===== src/rtl/bullet_collision_scanner.sv =====
// bullet_collision_scanner
// Walks every bullet slot once per start pulse, latches the slot geometry,
// and tests it against the heart bounding box. Each hit raises is_collide
// while index still points at the slot, so the bullet table can clear that
// slot's render bit. Hits also drain a saturating HP counter. After a
// damaging hit, further hits deal no damage for a few scans.
module bullet_collision_scanner #(
    parameter int          NUM_BULLETS  = 3,      // slots 0..NUM_BULLETS-1, at most 8
    parameter logic [7:0]  HP_INIT      = 8'd100,
    parameter logic [7:0]  DAMAGE       = 8'd10,
    parameter logic [3:0]  INVULN_SCANS = 4'd2
) (
    input  logic        clk,
    input  logic        rst_n,
    input  logic        start,
    input  logic [15:0] heart_pos,
    input  logic [15:0] heart_size,
    output logic [2:0]  index,
    input  logic [15:0] bullet_pos,
    input  logic [15:0] bullet_size,
    input  logic        bullet_render,
    output logic        is_collide,
    output logic [7:0]  hp,
    output logic        dead,
    output logic        busy,
    output logic        done
);

    typedef enum logic [1:0] {
        S_IDLE  = 2'd0,
        S_FETCH = 2'd1,
        S_CHECK = 2'd2,
        S_FIN   = 2'd3
    } state_t;

    localparam logic [2:0] LAST_SLOT = 3'(NUM_BULLETS - 1);

    state_t      state_q, state_d;
    logic [2:0]  slot_q, slot_d;

    // Geometry captured during FETCH so CHECK works on a stable snapshot.
    logic [15:0] bpos_q, bpos_d;
    logic [15:0] bsize_q, bsize_d;
    logic        brender_q, brender_d;
    logic [15:0] hpos_q, hpos_d;
    logic [15:0] hsize_q, hsize_d;

    logic [7:0]  hp_q, hp_d;
    logic        dead_q, dead_d;
    logic [3:0]  invuln_q, invuln_d;
    // Set when the current scan dealt damage. That scan does not count
    // toward the invulnerability window. The window covers the next
    // INVULN_SCANS full scans.
    logic        dmg_scan_q, dmg_scan_d;

    logic [1:0]  axis_ok;
    logic        hit;
    logic [7:0]  hp_after_hit;

    // Per-axis overlap test on the latched snapshot. gi = 1 is x, gi = 0 is y.
    // The far edges are formed in 9 bits, so a box that runs past 255 does
    // not wrap around to small coordinates. The comparisons are strict, so
    // edges that only touch do not count as an overlap.
    genvar gi;
    generate
        for (gi = 0; gi < 2; gi++) begin : g_axis
            logic [8:0] b_lo, b_hi, h_lo, h_hi;
            logic       b_len_nz, h_len_nz;

            assign b_lo     = {1'b0, bpos_q[gi*8 +: 8]};
            assign h_lo     = {1'b0, hpos_q[gi*8 +: 8]};
            assign b_hi     = b_lo + {1'b0, bsize_q[gi*8 +: 8]};
            assign h_hi     = h_lo + {1'b0, hsize_q[gi*8 +: 8]};
            assign b_len_nz = |bsize_q[gi*8 +: 8];
            assign h_len_nz = |hsize_q[gi*8 +: 8];

            assign axis_ok[gi] = b_len_nz && h_len_nz && (b_lo < h_hi) && (h_lo < b_hi);
        end
    endgenerate

    assign hit          = brender_q && (&axis_ok);
    assign hp_after_hit = (hp_q > DAMAGE) ? (hp_q - DAMAGE) : 8'd0;

    // Next-state logic: sequencing of the slot walk, latching, damage and invulnerability.
    always_comb begin
        state_d    = state_q;
        slot_d     = slot_q;
        bpos_d     = bpos_q;
        bsize_d    = bsize_q;
        brender_d  = brender_q;
        hpos_d     = hpos_q;
        hsize_d    = hsize_q;
        hp_d       = hp_q;
        dead_d     = dead_q;
        invuln_d   = invuln_q;
        dmg_scan_d = dmg_scan_q;

        case (state_q)
            S_IDLE: begin
                if (start && !dead_q) begin
                    state_d    = S_FETCH;
                    slot_d     = 3'd0;
                    dmg_scan_d = 1'b0;
                end
            end

            S_FETCH: begin
                bpos_d    = bullet_pos;
                bsize_d   = bullet_size;
                brender_d = bullet_render;
                hpos_d    = heart_pos;
                hsize_d   = heart_size;
                state_d   = S_CHECK;
            end

            S_CHECK: begin
                // A hit during invulnerability still consumes the bullet.
                // It only skips the damage.
                if (hit && (invuln_q == 4'd0)) begin
                    hp_d       = hp_after_hit;
                    dead_d     = dead_q | (hp_after_hit == 8'd0);
                    invuln_d   = INVULN_SCANS;
                    dmg_scan_d = 1'b1;
                end
                if (slot_q == LAST_SLOT) begin
                    state_d = S_FIN;
                end else begin
                    slot_d  = slot_q + 3'd1;
                    state_d = S_FETCH;
                end
            end

            S_FIN: begin
                if ((invuln_q != 4'd0) && !dmg_scan_q) begin
                    invuln_d = invuln_q - 4'd1;
                end
                state_d = S_IDLE;
            end

            default: begin
                state_d = S_IDLE;
            end
        endcase
    end

    // State and datapath registers with synchronous active-low reset.
    always_ff @(posedge clk) begin
        if (!rst_n) begin
            state_q    <= S_IDLE;
            slot_q     <= 3'd0;
            bpos_q     <= 16'd0;
            bsize_q    <= 16'd0;
            brender_q  <= 1'b0;
            hpos_q     <= 16'd0;
            hsize_q    <= 16'd0;
            hp_q       <= HP_INIT;
            dead_q     <= 1'b0;
            invuln_q   <= 4'd0;
            dmg_scan_q <= 1'b0;
        end else begin
            state_q    <= state_d;
            slot_q     <= slot_d;
            bpos_q     <= bpos_d;
            bsize_q    <= bsize_d;
            brender_q  <= brender_d;
            hpos_q     <= hpos_d;
            hsize_q    <= hsize_d;
            hp_q       <= hp_d;
            dead_q     <= dead_d;
            invuln_q   <= invuln_d;
            dmg_scan_q <= dmg_scan_d;
        end
    end

    // The outputs are decoded only from registers. index holds for the whole
    // FETCH+CHECK pair, so a clear always targets the slot that was tested.
    assign index      = slot_q;
    assign is_collide = (state_q == S_CHECK) && hit;
    assign busy       = (state_q == S_FETCH) || (state_q == S_CHECK);
    assign done       = (state_q == S_FIN);
    assign hp         = hp_q;
    assign dead       = dead_q;

endmodule


===== config.mk =====
export PLATFORM = asap7
export DESIGN_NAME = bullet_collision_scanner
export DESIGN_NICKNAME = d
export VERILOG_FILES = /design/src/rtl/bullet_collision_scanner.sv
export SDC_FILE = /design/constraint.sdc
export NUM_CORES = 1
export LEC_CHECK = 0
export ABC_AREA = 1
export BUFFER_PORTS_ARGS = -buffer_cell BUFx2_ASAP7_75t_R
export CORE_UTILIZATION = 45
export CORNER = TC
export CTS_BUF_LIST = BUFx4_ASAP7_75t_R BUFx8_ASAP7_75t_R
export DETAILED_ROUTE_END_ITERATION = 8
export PLACE_DENSITY_LB_ADDON = 0.08
export SLEW_MARGIN = 5
export SYNTH_ARGS = -nofsm -noshare
export SYNTH_HDL_FRONTEND = slang
export SYNTH_SLANG_ARGS = --single-unit

===== constraint.sdc =====
# times in ps, capacitances in fF
create_clock -name clk -period 480 [get_ports clk]
set_input_delay 48 -clock clk [delete_from_list [all_inputs] [get_ports clk]]
set_output_delay 48 -clock clk [all_outputs]
set_load 1 [all_outputs]

===== asap7_excerpts/config.mk =====
# Excerpt of asap7/config.mk
# The design's config.mk overrides what is set with ?=.
export DONT_USE_CELLS          = *x1p*_ASAP7* *xp*_ASAP7*
export DONT_USE_CELLS          += SDF* ICG*
export MIN_ROUTING_LAYER       ?= M2
export MIN_CLK_ROUTING_LAYER   ?= M4
export MAX_ROUTING_LAYER       ?= M7

===== asap7_excerpts/tech.lef =====
# Excerpt of asap7/lef/asap7_tech_1x_201209.lef
LAYER M1
  TYPE ROUTING ;
  DIRECTION VERTICAL ;
  PITCH 0.036 ;
  WIDTH 0.018 ;
END M1
LAYER M2
  TYPE ROUTING ;
  DIRECTION HORIZONTAL ;
  WIDTH 0.018 ;
  PITCH 0.045 0.036 ;
END M2
LAYER M3
  TYPE ROUTING ;
  DIRECTION VERTICAL ;
  PITCH 0.036 ;
  WIDTH 0.018 ;
END M3
LAYER M4
  TYPE ROUTING ;
  DIRECTION HORIZONTAL ;
  PITCH 0.048 ;
  WIDTH 0.024 ;
END M4
LAYER M5
  TYPE ROUTING ;
  DIRECTION VERTICAL ;
  PITCH 0.048 ;
  WIDTH 0.024 ;
END M5
LAYER M6
  TYPE ROUTING ;
  DIRECTION HORIZONTAL ;
  PITCH 0.064 ;
  WIDTH 0.032 ;
END M6
LAYER M7
  TYPE ROUTING ;
  DIRECTION VERTICAL ;
  PITCH 0.064 ;
  WIDTH 0.032 ;
  TYPE ROUTING ;
  DIRECTION VERTICAL ;
END M7
# Excerpt of asap7/lef/asap7sc7p5t_28_R_1x_220121a.lef
SITE asap7sc7p5t
  CLASS CORE ;
  SIZE 0.054 BY 0.270 ;
END asap7sc7p5t

===== asap7_excerpts/setRC.tcl =====
# Excerpt of asap7/setRC.tcl
# kohm/um and fF/um, for estimates until the routed wires are extracted.
set_layer_rc -layer M2 -resistance 4.62311E-02 -capacitance 1.84542E-01
set_layer_rc -layer M3 -resistance 3.63251E-02 -capacitance 1.53955E-01
set_layer_rc -layer M4 -resistance 2.03083E-02 -capacitance 1.89434E-01
set_layer_rc -layer M5 -resistance 1.93005E-02 -capacitance 1.71593E-01
set_layer_rc -layer M6 -resistance 1.18619E-02 -capacitance 1.76146E-01
set_layer_rc -layer M7 -resistance 1.25311E-02 -capacitance 1.47030E-01
set_wire_rc -signal -resistance 3.23151E-02 -capacitance 1.73323E-01
set_wire_rc -clock -resistance 5.13971E-02 -capacitance 1.44549E-01

===== asap7_excerpts/cells.lib =====
/* An excerpt, not the whole library; the values are those that the flow read. It holds, for a
   selection of cell families, the type with the most total area after synthesis (run 1). It also
   covers part of the worst setup path after synthesis (run 1). Some of that path's arcs have their
   delay table, with only the index points near the path's slews and loads. Where several tables fit
   an arc's edges, the slowest sets its delay; tables that set no delay on this path are left out.
   All files have the units and conditions of the first. Everything else is left out. */
/* asap7/lib/NLDM/asap7sc7p5t_AO_RVT_TT_nldm_211120.lib.gz */
library (asap7sc7p5t_AO_RVT_TT_nldm_211120) {
  delay_model : table_lookup;
  capacitive_load_unit (1,ff);
  leakage_power_unit : "1pW";
  time_unit : "1ps";
  voltage_unit : "1V";
  nom_temperature : 25;
  nom_voltage : 0.7;
  operating_conditions (PVT_0P7V_25C) {
    process : 1;
    temperature : 25;
    voltage : 0.7;
  }
  lu_table_template (delay_template_7x7_x1) {
    variable_1 : input_net_transition;
    variable_2 : total_output_net_capacitance;
  }
  cell (AOI21x1_ASAP7_75t_R) {
    area : 0.11664;
    leakage_power () {
      value : 126.959;
    }
    pin (Y) {
      direction : output;
      function : "(!A1 * !B) + (!A2 * !B)";
      timing () {
        related_pin : "A2";
        timing_sense : negative_unate;
        timing_type : combinational;
        cell_rise (delay_template_7x7_x1) {
          index_1 ("10, 20, 40");
          index_2 ("0.36, 0.72");
          values ( \
            "10.205, 11.6247", \
            "12.4691, 14.1163", \
            "15.6743, 17.6764" \
          );
        }
      }
    }
    pin (A1) {
      direction : input;
      capacitance : 1.11252;
    }
    pin (A2) {
      direction : input;
      capacitance : 0.963289;
    }
    pin (B) {
      direction : input;
      capacitance : 1.13437;
    }
  }
}
/* asap7/lib/NLDM/asap7sc7p5t_INVBUF_RVT_TT_nldm_220122.lib.gz */
library (asap7sc7p5t_INVBUF_RVT_TT_nldm_211120) {
  lu_table_template (delay_template_7x7_x1) {
    variable_1 : input_net_transition;
    variable_2 : total_output_net_capacitance;
  }
  cell (INVx1_ASAP7_75t_R) {
    area : 0.04374;
    pin (Y) {
      direction : output;
      function : "!A";
      timing () {
        related_pin : "A";
        timing_sense : negative_unate;
        timing_type : combinational;
        cell_fall (delay_template_7x7_x1) {
          index_1 ("40, 80, 160");
          index_2 ("1.44, 2.88");
          values ( \
            "17.8226, 24.5832", \
            "23.7179, 33.1966", \
            "31.2389, 44.3655" \
          );
        }
      }
    }
    pin (A) {
      direction : input;
      capacitance : 0.619928;
    }
  }
}
/* asap7/lib/NLDM/asap7sc7p5t_OA_RVT_TT_nldm_211120.lib.gz */
library (asap7sc7p5t_OA_RVT_TT_nldm_211120) {
  lu_table_template (delay_template_7x7_x1) {
    variable_1 : input_net_transition;
    variable_2 : total_output_net_capacitance;
  }
  cell (OAI21x1_ASAP7_75t_R) {
    area : 0.11664;
    leakage_power () {
      value : 140.085;
    }
    pin (Y) {
      direction : output;
      function : "(!A1 * !A2) + (!B)";
    }
    pin (A1) {
      direction : input;
      capacitance : 1.1124;
    }
    pin (A2) {
      direction : input;
      capacitance : 0.952497;
    }
    pin (B) {
      direction : input;
      capacitance : 1.25069;
    }
  }
  cell (OAI22x1_ASAP7_75t_R) {
    area : 0.1458;
    pin (Y) {
      direction : output;
      function : "(!A1 * !A2) + (!B1 * !B2)";
      timing () {
        related_pin : "B2";
        timing_sense : negative_unate;
        timing_type : combinational;
        when : "(A1 * A2 * !B1)";
        cell_rise (delay_template_7x7_x1) {
          index_1 ("20, 40, 80");
          index_2 ("0.72, 1.44");
          values ( \
            "16.9102, 19.8147", \
            "22.0089, 25.7344", \
            "29.055, 33.9236" \
          );
        }
      }
    }
    pin (A1) {
      direction : input;
      capacitance : 1.07027;
    }
    pin (A2) {
      direction : input;
      capacitance : 1.2082;
    }
    pin (B1) {
      direction : input;
      capacitance : 0.978748;
    }
    pin (B2) {
      direction : input;
      capacitance : 1.12179;
    }
  }
}
/* asap7/lib/NLDM/asap7sc7p5t_SEQ_RVT_TT_nldm_220123.lib */
library (asap7sc7p5t_SEQ_RVT_TT_nldm_220123) {
  lu_table_template (delay_template_7x7) {
    variable_1 : input_net_transition;
    variable_2 : total_output_net_capacitance;
  }
  cell (DFFHQNx1_ASAP7_75t_R) {
    area : 0.2916;
    leakage_power () {
      value : 229.737;
    }
    pin (QN) {
      direction : output;
      function : "IQN";
      timing () {
        related_pin : "CLK";
        timing_sense : non_unate;
        timing_type : rising_edge;
        cell_fall (delay_template_7x7) {
          index_1 ("5, 10");
          index_2 ("0.72, 1.44");
          values ( \
            "45.3965, 50.6291", \
            "47.1353, 52.3665" \
          );
        }
      }
    }
    pin (CLK) {
      direction : input;
      capacitance : 0.474736;
    }
    pin (D) {
      direction : input;
      capacitance : 0.558822;
    }
    ff (IQN,IQNN) {
      clocked_on : "CLK";
      next_state : "!D";
    }
  }
}
/* asap7/lib/NLDM/asap7sc7p5t_SIMPLE_RVT_TT_nldm_211120.lib.gz */
library (asap7sc7p5t_SIMPLE_RVT_TT_nldm_211120) {
  lu_table_template (delay_template_7x7_x1) {
    variable_1 : input_net_transition;
    variable_2 : total_output_net_capacitance;
  }
  cell (FAx1_ASAP7_75t_R) {
    area : 0.20412;
    pin (CON) {
      direction : output;
      function : "(!A * !B) + (!A * !CI) + (!B * !CI)";
    }
    pin (SN) {
      direction : output;
      function : "(A * B * !CI) + (A * !B * CI) + (!A * B * CI) + (!A * !B * !CI)";
      timing () {
        related_pin : "CON";
        timing_sense : negative_unate;
        timing_type : combinational_fall;
        when : "(A * B * !CI)";
        cell_fall (delay_template_7x7_x1) {
          index_1 ("80, 160");
          index_2 ("1.44, 2.88");
          values ( \
            "30.5483, 41.0534", \
            "39.9598, 54.6252" \
          );
        }
      }
    }
    pin (A) {
      direction : input;
      capacitance : 1.82696;
    }
    pin (B) {
      direction : input;
      capacitance : 1.99671;
    }
    pin (CI) {
      direction : input;
      capacitance : 1.49446;
    }
  }
  cell (NAND2x1_ASAP7_75t_R) {
    area : 0.08748;
    leakage_power () {
      value : 91.2355;
    }
    pin (Y) {
      direction : output;
      function : "(!A) + (!B)";
      timing () {
        related_pin : "A";
        timing_sense : negative_unate;
        timing_type : combinational;
        cell_rise (delay_template_7x7_x1) {
          index_1 ("10, 20");
          index_2 ("0.72, 1.44");
          values ( \
            "12.0925, 15.154", \
            "15.7507, 18.7545" \
          );
        }
      }
    }
    pin (A) {
      direction : input;
      capacitance : 0.990183;
    }
    pin (B) {
      direction : input;
      capacitance : 0.990331;
    }
  }
  cell (NOR2x2_ASAP7_75t_R) {
    area : 0.1458;
    pin (Y) {
      direction : output;
      function : "(!A * !B)";
      timing () {
        related_pin : "A";
        timing_sense : negative_unate;
        timing_type : combinational;
        cell_fall (delay_template_7x7_x1) {
          index_1 ("20, 40");
          index_2 ("1.44, 2.88");
          values ( \
            "13.5865, 16.426", \
            "18.053, 21.9103" \
          );
        }
      }
    }
    pin (A) {
      direction : input;
      capacitance : 1.93079;
    }
    pin (B) {
      direction : input;
      capacitance : 2.05083;
    }
  }
}

* Use of the excerpt's cells after synthesis (run 1)
** Cells by type
- DFFHQNx1 :: count 84, area 24.494 um^2
- NAND2x1 :: count 118, area 10.323 um^2
- AOI21x1 :: count 58, area 6.765 um^2
- OAI21x1 :: count 58, area 6.765 um^2
- INVx1 :: count 86, area 3.762 um^2
- NOR2x2 :: count 11, area 1.604 um^2
- FAx1 :: count 6, area 1.225 um^2
- OAI22x1 :: count 2, area 0.292 um^2
- types not in the excerpt (29) :: count 368, area 42.340 um^2
- total :: count 791, area 97.569 um^2

* Slew, load and delay along the worst setup path after synthesis (run 1)
No wires, ideal clock.
** Start of the path
- Path kind :: reg2reg
- Clock arrival at the launching flip-flop :: 0.0 ps
** Arcs
- DFFHQNx1 :: timing arc CLK->QN, transitions rise->fall, slew at the input 0.0 ps, load 1.19 fF, cell delay 47.1 ps, arrival at the output 47.1 ps
- INVx1 :: timing arc A->Y, transitions fall->rise, slew at the input 22.8 ps, load 2.54 fF, cell delay 20.7 ps, arrival at the output 67.8 ps
- NAND2x1 :: timing arc B->Y, transitions rise->fall, slew at the input 27.1 ps, load 2.48 fF, cell delay 18.2 ps, arrival at the output 86.0 ps
- FAx1 :: timing arc CI->CON, transitions fall->rise, slew at the input 22.5 ps, load 2.67 fF, cell delay 39.6 ps, arrival at the output 125.6 ps
- INVx1 :: timing arc A->Y, transitions rise->fall, slew at the input 67.6 ps, load 2.55 fF, cell delay 28.5 ps, arrival at the output 154.1 ps
- FAx1 :: timing arc CI->CON, transitions fall->rise, slew at the input 32.2 ps, load 4.21 fF, cell delay 54.9 ps, arrival at the output 209.0 ps
- FAx1 :: timing arc CON->SN, transitions rise->fall, slew at the input 93.4 ps, load 1.63 fF, cell delay 33.6 ps, arrival at the output 242.6 ps
- OAI22x1 :: timing arc B2->Y, transitions fall->rise, slew at the input 46.7 ps, load 1.27 fF, cell delay 26.2 ps, arrival at the output 268.8 ps
- AOI211x1 :: timing arc B->Y, transitions rise->fall, slew at the input 31.9 ps, load 0.99 fF, cell delay 17.0 ps, arrival at the output 285.8 ps
- NAND2x1 :: timing arc B->Y, transitions fall->rise, slew at the input 36.9 ps, load 1.02 fF, cell delay 19.0 ps, arrival at the output 304.8 ps
- NOR2x1 :: timing arc B->Y, transitions rise->fall, slew at the input 20.3 ps, load 1.24 fF, cell delay 14.0 ps, arrival at the output 318.8 ps
- NOR3x1 :: timing arc C->Y, transitions fall->rise, slew at the input 15.3 ps, load 1.86 fF, cell delay 19.4 ps, arrival at the output 338.1 ps
- NOR2x2 :: timing arc A->Y, transitions rise->fall, slew at the input 25.1 ps, load 0.95 fF, cell delay 13.7 ps, arrival at the output 351.8 ps
- NAND2x1 :: timing arc A->Y, transitions fall->rise, slew at the input 12.7 ps, load 0.95 fF, cell delay 14.1 ps, arrival at the output 365.9 ps
- OAI21x1 :: timing arc A2->Y, transitions rise->fall, slew at the input 16.0 ps, load 3.62 fF, cell delay 19.0 ps, arrival at the output 384.9 ps
- NOR2x1 :: timing arc B->Y, transitions fall->rise, slew at the input 28.7 ps, load 2.04 fF, cell delay 20.5 ps, arrival at the output 405.4 ps
- NAND2x2 :: timing arc B->Y, transitions rise->fall, slew at the input 26.4 ps, load 3.59 fF, cell delay 15.7 ps, arrival at the output 421.1 ps
- OR3x4 :: timing arc A->Y, transitions fall->fall, slew at the input 18.7 ps, load 0.96 fF, cell delay 46.6 ps, arrival at the output 467.8 ps
- AOI21x1 :: timing arc A2->Y, transitions fall->rise, slew at the input 16.6 ps, load 0.56 fF, cell delay 12.6 ps, arrival at the output 480.3 ps
** At the end point
- Arrival time :: 480.3 ps
- Required time :: 459.2 ps
- Path slack :: -21.1 ps

==> run_results.csv, run 1 <==
group,metric,value,unit
routing,drtIter0Drc,88,
grt,grt_use_total,8.68,%
clock_network,cts_made_buffers,9,
clock_network,clk_pin_slew,29,ps
logic_synthesis,synth_area_leader_cell,"DFFHQNx1",
logic_synthesis,synth_commonest_cells,"NAND2x1, INVx1, DFFHQNx1",
floorplan,die_h,16.7,microns
logic_synthesis,syn_nets,865,
critical_path,r2r_setup_slack,-20,ps
sta,rsz0062_at_grt,"yes",
logic_synthesis,syn_area,97.6,sq um
logic_synthesis,yosysMostFrequentCell,"NAND2x1",
routing,drc,0,
sta,hold_violations,0,
grt,grt_first_pass_wirelength,3150,microns
sta,min_period,524,ps
clock_network,cts_root_buffer,"BUFx4",
clock_network,cts-htree-levels,3,
critical_path,r2r_start,"bsize_q[8]",
critical_path,path_max_fanout,2,
critical_path,critPathCaptureType,"primary output",
clock_network,cts_tree,"done",
placed_design,io_buffers,82,
sta,relSlewSlack,45.7,%
layout,drive_gt1_share,38.4,%
sta,hold_slack,8.27,ps
floorplan,initial_core_util,45.6,%
pwr,ir_drop,1.56,mV
layout,syn2layout_area_growth,11.2,%
placed_design,hpwl,1550,microns
routing,ant_nets,0,
sta,worst_slack,-44.4,ps
grt,grt_max_degree,54,
logic_synthesis,syn-mean-instance-area,0.123,sq um
sta,skew,4.68,ps
critical_path,path_cells,"INVx1, NAND2x1, FAx1, INVx1, FAx1, BUFx3, AND2x2, AOI211x1, NAND2x1, NOR2x1, NOR3x1, NOR2x2, NAND2x1, OAI21x1, NOR3x2, BUFx3",
logic_synthesis,seq_area_frac_synth,25.1,%
sta,setup-violations-final,11,
critical_path,crit_required,432,ps
sta,post-route-period-util,109,%
routing,totalWireLength,1960,microns
logic_synthesis,ys_warn_count,1,
placed_design,dp_slack,-0.427,ps
hold_path,worstHoldStart,"bullet_pos[1]",
floorplan,die_area,280,sq um
layout,diodes,0,
critical_path,r2r-end,"hp[3]",
sta,worstMarginPinSlew,174,ps
layout,fillers,1151,
logic_synthesis,synth_top_area_share,25.1,%
floorplan,fp-row-count,54,
critical_path,critPathLaunchType,"register",
floorplan,core_area,214,sq um
floorplan,ioPinCount,83,
sta,fmax,1910,MHz
critical_path,arrival,476,ps
critical_path,crit_end,"is_collide",
grt,grt.overflow.total,0,
layout,finalNetCount,973,
critical_path,critical_path_class,"register to primary output",
routing,first_pass_iters,3,
placed_design,place_area,104,sq um
critical_path,path_common_cell,"NAND2x1",
routing,wl_per_cell,1.94,microns
logic_synthesis,synth_flop_cell,"DFFHQNx1",
logic_synthesis,synth_cell_type_count,37,
clock_network,cts.sinks,84,
logic_synthesis,syn_inst,791,
routing,via_per_inst,6.71,
critical_path,cp-startpoint,"bsize_q[8]",
layout,fin_cells,1012,
placed_design,placedCellCount,955,
clock_network,clock_latency,68,ps
critical_path,slowest_stage,"DFFHQNx1",
critical_path,rr_worst_depth,19,
clock_network,cts_max_path_buffers,2,
critical_path,critical-path-max-stage-delay,58,ps
status,violations,"setup timing",
sta,drv_slew,0,
floorplan,die_w,16.7,microns
routing,vias,6792,
logic_synthesis,ys_top_cells_by_area,"DFFHQNx1, NAND2x1, AOI21x1, OAI21x1, NOR2x1",
grt,grt_pass1_vias,6524,
flow_run,maxCapViolCount,0,
placed_design,gp_congestion,0.566,
status,status,"finished with violations",
logic_synthesis,async_reset_ff_share,0,%
hold_path,hold_path_class,"input port to register",
layout,fin_area,109,sq um
pwr,leakage,95.8,nW
logic_synthesis,synth_seq_cells,84,
pwr,power.density,5470,nW/um^2
## how the worst min path moves through the flow
stage | end | cells after the start
3_3_place_gp | brender_q | 1
3_5_place_dp | brender_q | 1
2_1_floorplan | brender_q | 1
4_1_cts | hpos_q[11] | 2
5_1_grt | hpos_q[3] | 2
6_report | bpos_q[1] | 2
## cell type report
type                            instances  area [sq um]  area share (%)
Tap cell                              108          3.15            2.90
Sequential cell                        84          24.5            22.6
Timing Repair Buffer                  142          10.9            10.0
Clock buffer                           10          1.02           0.940
Clock inverter                          6         0.481           0.443
Multi-Input combinational cell        568          64.2            59.2
Inverter                               94          4.27            3.94
## state kept, by name, summed over array words and instances, names as in the netlist
register,count
invuln_q,4
index,3
state_q,2
bpos_q,16
dmg_scan_q,1
hp,8
dead,1
brender_q,1
hsize_q,16
bsize_q,16
hpos_q,16
## report_power, final
| part | internal, W | switching, W |
|---|---|---|
| Combinational | 0.000102 | 0.000118 |
| Clock | 0.0000433 | 0.0000785 |
| Sequential | 0.000225 | 0.0000283 |
| Total | 0.000370 | 0.000224 |
## worst max-delay path: cells and delay by family, from the launching register on
kind / cells / cell delay, ps
buffers and inverters: 4 / 93
flip-flops: 1 / 58
AO/OA/AOI/OAI: 2 / 43
adder cells (fa/ha/maj): 2 / 84
AND/OR/NAND/NOR: 8 / 128
## routing by layer
metal / track usage (%) / wire length (microns) / vias to the layer above
M1: - / - / 2776
M2: 20.4 / 838 / 3711
M3: 17.3 / 958 / 256
M4: 2.60 / 119 / 49
M5: 1.95 / 44 / 0
M6: 0 / 0 / 0
M7: 0 / 0 / -
## cell families after synthesis
logic type               share of synthesized area [%]
XOR/XNOR                                          7.25
flip-flops                                        25.1
AO/OA/AOI/OAI                                     28.3
AND/OR/NAND/NOR                                   28.7
buffers and inverters                             9.29
adder cells (fa/ha/maj)                           1.39
## stage by stage
step / setup TNS, ps / total power (W) / utilization, %
3_3_place_gp: 0 / 0.000471 / 48.4
2_1_floorplan: -115 / 0.000452 / -
5_1_grt: -454 / 0.000617 / 50.7
6_report: -130 / 0.000594 / 50.7
3_5_place_dp: -0.796 / 0.000473 / 48.4
4_1_cts: -43.0 / 0.000593 / 50.0
## timing repair
| action | in CTS | in global routing |
|---|---|---|
| gates resized for setup | 1 | 2 |
| gates cloned | 0 | 1 |
| endpoints found under the setup margin | 7 | 14 |
| hold buffers | 17 | 10 |
| hold endpoints to repair | 17 | 10 |
| pin swaps | 9 | 16 |
| setup buffers | 7 | 6 |
## cell usage in the layout, fill, tap and decap left out, types with 2 or more instances in the layout
cell | Yosys | final
AND2x2 | 20 | 20
AND3x1 | 6 | 6
AND4x1 | 11 | 11
AO21x1 | 17 | 17
AOI211x1 | 8 | 8
AOI21x1 | 58 | 58
AOI22x1 | 3 | 3
BUFx2 | 24 | 108
BUFx3 | 1 | 33
BUFx4 | 0 | 10
DFFHQNx1 | 84 | 84
FAx1 | 6 | 6
INVx1 | 86 | 84
INVx2 | 8 | 9
INVx3 | 0 | 5
NAND2x1 | 118 | 118
NAND2x2 | 9 | 10
NAND3x1 | 16 | 16
NAND3x2 | 3 | 3
NOR2x1 | 68 | 67
NOR2x2 | 11 | 12
NOR3x1 | 7 | 7
OA211x2 | 42 | 42
OA21x2 | 52 | 52
OAI21x1 | 58 | 58
OAI22x1 | 2 | 2
OR2x2 | 3 | 3
XNOR2x1 | 7 | 7
XNOR2x2 | 11 | 11
XOR2x1 | 5 | 5
XOR2x2 | 20 | 20
No activity file was read; power rests on OpenSTA's default activity.
==> run 2, diff against run 1 <==
--- a/config.mk
+++ b/config.mk
@@ -12,6 +12,7 @@
 export CTS_BUF_LIST = BUFx4_ASAP7_75t_R BUFx8_ASAP7_75t_R
 export DETAILED_ROUTE_END_ITERATION = 8
 export PLACE_DENSITY_LB_ADDON = 0.08
+export REMOVE_ABC_BUFFERS = 1
 export SLEW_MARGIN = 5
 export SYNTH_ARGS = -nofsm -noshare
 export SYNTH_HDL_FRONTEND = slang
==> run 2 against run 1 <==
Effect of this change: the run still ends with setup timing unresolved; register-to-register slack better by 13 ps; final cell count down 0.69%; critical path depth unchanged; total power up 2.3%; routed wire length down 7.1%; global-route usage down 0.48 points; sequential cell count unchanged; via count down 2.3%; hold slack worse by 3.4 ps; fmax up 2.9%; sequential share of layout area about the same; largest power group unchanged.
==> run_results.csv, run 2 (synthesis gave the netlist of run 1 again) <==
group,metric,value,unit
status,status,"finished with violations",
status,violations,"setup timing",
layout,diodes,0,
layout,most-common-layout-cells,"NAND2x1, BUFx2, INVx1",
critical_path,path_max_fanout,2,
floorplan,die_h,16.7,microns
floorplan,ioPinCount,83,
grt,grt.overflow.total,0,
pwr,power.density,5610,nW/um^2
clock_network,cts_made_buffers,9,
pwr,p_int,0.000390,W
critical_path,critPathLaunchType,"register",
routing,vias,6639,
clock_network,cts-htree-levels,3,
placed_design,place_area,104,sq um
clock_network,clk_pin_slew,26,ps
pwr,combPwrFrac,35.7,%
placed_design,gp_congestion,0.542,
sta,worst_slack,-29.5,ps
sta,post-route-period-util,106,%
placed_design,io_buffers,82,
routing,first_pass_iters,2,
sta,drv_slew,0,
routing,totalWireLength,1820,microns
critical_path,critPathCaptureType,"primary output",
routing,via_per_inst,6.61,
layout,fin_area,108,sq um
floorplan,core_area,214,sq um
clock_network,cts_max_path_buffers,2,
floorplan,initial_core_util,45.6,%
grt,grt_use_total,8.20,%
floorplan,fp-row-count,54,
placed_design,dp_slack,0.248,ps
sta,worstMarginPinSlew,166,ps
hold_path,worstHoldStart,"heart_pos[15]",
pwr,p_clk_share,22.7,%
routing,drc,0,
critical_path,critical_path_class,"register to primary output",
pwr,swShare,35.9,%
floorplan,die_w,16.7,microns
critical_path,crit_required,432,ps
routing,ant_nets,0,
layout,drive_gt1_share,37.8,%
clock_network,clock_latency,66,ps
pwr,power,0.000608,W
sta,min_period,510,ps
grt,grt_pass1_vias,6483,
grt,grt_first_pass_wirelength,3020,microns
clock_network,cts_root_buffer,"BUFx4",
sta,relSlewSlack,48.0,%
clock_network,cts_tree,"done",
floorplan,die_area,280,sq um
critical_path,arrival,462,ps
layout,syn2layout_area_growth,11.1,%
pwr,leakage,95.6,nW
routing,drtIter0Drc,93,
sta,hold_violations,0,
grt,grt_max_degree,40,
pwr,ir_drop,1.87,mV
layout,layout_commonest_cell,"NAND2x1",
layout,finalNetCount,966,
sta,rsz0062_at_grt,"yes",
sta,setup-violations-final,2,
critical_path,cp-startpoint,"bsize_q[8]",
flow_run,maxCapViolCount,0,
routing,wl_per_cell,1.81,microns
clock_network,cts.sinks,84,
sta,skew,4.47,ps
sta,fmax,1960,MHz
pwr,power_switching,0.000218,W
hold_path,hold_path_class,"input port to register",
critical_path,r2r_start,"bsize_q[8]",
placed_design,hpwl,1430,microns
pwr,sequentialPowerShare,41.5,%
layout,post-route-util,50.6,%
-- run 2: cell count changes in the layout (fill, tap and decap cells not counted), sizes merged --
cell	previous run	this run
BUF	152	148
INV	100	97
-- run 2: worst max-delay path, stage by stage (launching register included) --
cell and delay, ps:
DFFHQNx1 56, INVx1 18, NAND2x1 16, FAx1 29
INVx1 25, FAx1 51, BUFx3 27, AND2x2 21
AOI211x1 17, NAND2x1 13, NOR2x1 15, NOR3x1 20
NOR2x2 13, NAND2x1 10, OAI21x1 24, NOR3x2 18
BUFx3 22
-- run 2: per-stage QoR --
step / setup TNS (ps) / cells / hold WS (ps)
CTS: -65.5 / 985 / 0.0265
global placement: 0 / 955 / 55.8
detailed placement: 0 / 955 / 55.5
floorplan: -7843 / 745 / 48.5
finish: -37.0 / 1005 / 4.88
global route: -314 / 1005 / 0.280
-- run 2: area by class of cell --
cell class	instances	area (sq um)
tap	108	3.15
clock buffer	13	1.62
inverter	94	4.26
fill	1153	106
multi-input combinational	568	64.2
sequential	84	24.5
timing repair buffer	135	10.5
clock inverter	3	0.219
-- run 2: worst paths after layout --
path | to | cells past startpoint | slack [ps]
max | is_collide | 16 | -30
min | hpos_q[15] | 2 | 5
max reg2reg | hp[3] | 19 | -7
min reg2reg | brender_q | 1 | 56
-- run 2: power groups by stage --
stage	logic (W)	registers [W]	clock network (W)
final	0.000217	0.000252	0.000138
after global routing	0.000230	0.000254	0.000147
after CTS	0.000216	0.000253	0.000140
after detailed placement	0.000211	0.000261	0
after global placement	0.000209	0.000261	0
after floorplan	0.000181	0.000259	0
-- run 2: what timing repair did --
action / in CTS / in global routing
setup endpoints to repair: 2 / 14
endpoints found under the hold margin: 9 / 15
setup buffers: 5 / 7
cloned: 0 / 1
pin swaps: 15 / 13
hold buffers: 9 / 15
gates resized for setup: 2 / 1
-- run 2: routing by layer --
layer  track usage (%)  routed length, microns  up-vias
M1                   -                       -     2761
M2                20.5                     820     3622
M3                15.2                     846      200
M4                1.94                      95       56
M5                2.47                      57        0
M6                   0                       0        0
M7                   0                       0        -
==> run 3, diff against run 2 <==
--- a/config.mk
+++ b/config.mk
@@ -7,7 +7,7 @@
 export LEC_CHECK = 0
 export ABC_AREA = 1
 export BUFFER_PORTS_ARGS = -buffer_cell BUFx2_ASAP7_75t_R
-export CORE_UTILIZATION = 45
+export CORE_UTILIZATION = 55
 export CORNER = TC
 export CTS_BUF_LIST = BUFx4_ASAP7_75t_R BUFx8_ASAP7_75t_R
 export DETAILED_ROUTE_END_ITERATION = 8
==> run 3 against run 2 <==
Effect of this change: the flow still finishes with violations (setup timing); final area fell by 0.91%; worst setup slack worse by 2.0 ps; core utilization grew 10 points; critical endpoint unchanged.
==> run_results.csv, run 3 (synthesis gave the netlist of run 1 again) <==
group,metric,value,unit
critical_path,slowest_stage,"DFFHQNx1",
sta,fmax,1950,MHz
layout,most-common-layout-cells,"NAND2x1, BUFx2, INVx1",
grt,grt_use_total,9.40,%
pwr,p_int,0.000376,W
critical_path,critPathLaunchType,"register",
layout,fin_area,107,sq um
sta,worstMarginPinSlew,199,ps
clock_network,cts_tree,"done",
flow_run,maxCapViolCount,0,
clock_network,cts-htree-levels,3,
clock_network,cts.sinks,84,
critical_path,crit_buf_inv,4,
grt,grt.overflow.total,0,
placed_design,hpwl,1340,microns
grt,grt_first_pass_wirelength,2850,microns
sta,rsz0062_at_grt,"yes",
hold_path,hold_path_class,"input port to register",
pwr,sequentialPowerShare,42.9,%
sta,min_period,512,ps
sta,setup-violations-final,2,
pwr,p_clk_share,20.4,%
grt,grt_pass1_vias,6319,
clock_network,cts_max_path_buffers,2,
routing,wl_per_cell,1.74,microns
layout,layout_commonest_cell,"NAND2x1",
critical_path,path_cells,"INVx1, NAND2x1, FAx1, INVx1, FAx1, BUFx3, AND2x2, AOI211x1, NAND2x1, NOR2x1, NOR3x1, NOR2x2, NAND2x1, OAI21x1, NOR3x2, BUFx3",
clock_network,clk_pin_slew,24,ps
layout,fillers,974,
critical_path,critPathCaptureType,"primary output",
routing,drc,0,
sta,drv_slew,0,
clock_network,cts_made_buffers,9,
critical_path,r2r_setup_slack,-9,ps
pwr,leakage,94.5,nW
critical_path,path_common_cell,"NAND2x1",
critical_path,path_max_fanout,2,
floorplan,core_area,176,sq um
sta,setup_tns,-40.9,ps
floorplan,initial_core_util,55.5,%
layout,diodes,0,
floorplan,die_w,15.3,microns
layout,drive_gt1_share,37.4,%
layout,regArea,24.5,sq um
critical_path,cpLargestDelayFamily,"simple AND/OR/NAND/NOR gates",
floorplan,die_h,15.3,microns
layout,finalNetCount,963,
sta,relSlewSlack,37.8,%
critical_path,crit_required,432,ps
routing,drtIter0Drc,107,
routing,vias,6552,
placed_design,io_buffers,82,
status,status,"finished with violations",
pwr,ir_drop,1.49,mV
layout,multi_input_area,64.2,sq um
pwr,power.density,5490,nW/um^2
sta,worst_slack,-31.6,ps
pwr,combPwrFrac,36.8,%
grt,grt_max_degree,91,
sta,post-route-period-util,107,%
critical_path,arrival,464,ps
critical_path,critical_path_class,"register to primary output",
routing,via_per_inst,6.62,
clock_network,cts_root_buffer,"BUFx4",
placed_design,gp_congestion,0.543,
placed_design,place_area,103,sq um
clock_network,clock_latency,64,ps
critical_path,critical-path-max-stage-delay,56,ps
layout,syn2layout_area_growth,10.1,%
status,violations,"setup timing",
pwr,swShare,36.2,%
routing,first_pass_iters,4,
sta,skew,4.44,ps
pwr,power_switching,0.000213,W
sta,hold_violations,0,
floorplan,die_area,235,sq um
routing,totalWireLength,1720,microns
routing,ant_nets,0,
floorplan,ioPinCount,83,
floorplan,fp-row-count,49,
-- run 3: cell types whose count changed in the layout (fill, tap and decap cells not counted) --
cell	delta
BUFx8	-3
BUFx2	-1
BUFx3	-1
BUFx4	+2
BUFx6f	-1
INVx4	-1
INVx2	-1
INVx3	+1
-- run 3: path summary, 6_finish.rpt --
check,to,from,cells after the start
worst max-delay path,is_collide,bsize_q[8],16
worst min-delay path,bpos_q[13],bullet_pos[13],2
worst max register to register,hp[3],bsize_q[8],19
worst min register to register,brender_q,brender_q,1
-- run 3: final cells by class --
class | count | area share, %
clock inverter | 2 | 0.136
timing repair buffer | 132 | 9.45
tap | 98 | 2.66
multi-input combinational | 568 | 59.8
clock buffer | 12 | 1.21
inverter | 94 | 3.96
sequential | 84 | 22.8
-- run 3: stage by stage --
step                      setup slack (ps)  hold slack, ps  utilization [%]  total power [W]  std cells
after floorplan                       -121            48.5                -         0.000440        745
after global placement                7.90            55.0             58.8         0.000468        943
after detailed placement            -0.322            55.7             58.8         0.000471        943
after CTS                            -43.6           0.226             60.1         0.000589        967
after global routing                 -61.7          0.0668             61.1         0.000610        990
final                                -31.6            5.45             61.1         0.000589        990
-- run 3: routing by layer --
metal | up-vias | routed length, microns | GRT usage (%)
M1 | 2753 | - | -
M2 | 3530 | 727 | 22.3
M5 | 0 | 53 | 2.95
M4 | 55 | 108 | 2.43
M7 | - | 0 | 0
M3 | 214 | 831 | 18.2
M6 | 0 | 0 | 0
-- run 3: worst reg2reg max path, delay by kind of cell, from the launching register on --
kind            cells  stage delay, ps
simple gates        9             170
buf+inv             4              99
fa+ha+maj           2              81
compound gates      4              68
flops               1              56
-- run 3: repair_timing --
item                       in CTS  in global routing
setup buffers                   5                  6
gates cloned                    0                  1
hold buffers                    5                 18
pin swaps                      19                 12
hold endpoints to repair        5                 18
resized for setup               2                  1
setup endpoints to repair       2                 14
-- run 3: power by group through the flow --
stage	registers, W	clock network, W	logic, W
2_1_floorplan	0.000259	0	0.000181
5_1_grt	0.000254	0.000128	0.000228
4_1_cts	0.000253	0.000122	0.000215
3_5_place_dp	0.000261	0	0.000209
3_3_place_gp	0.000261	0	0.000207
6_report	0.000253	0.000120	0.000217
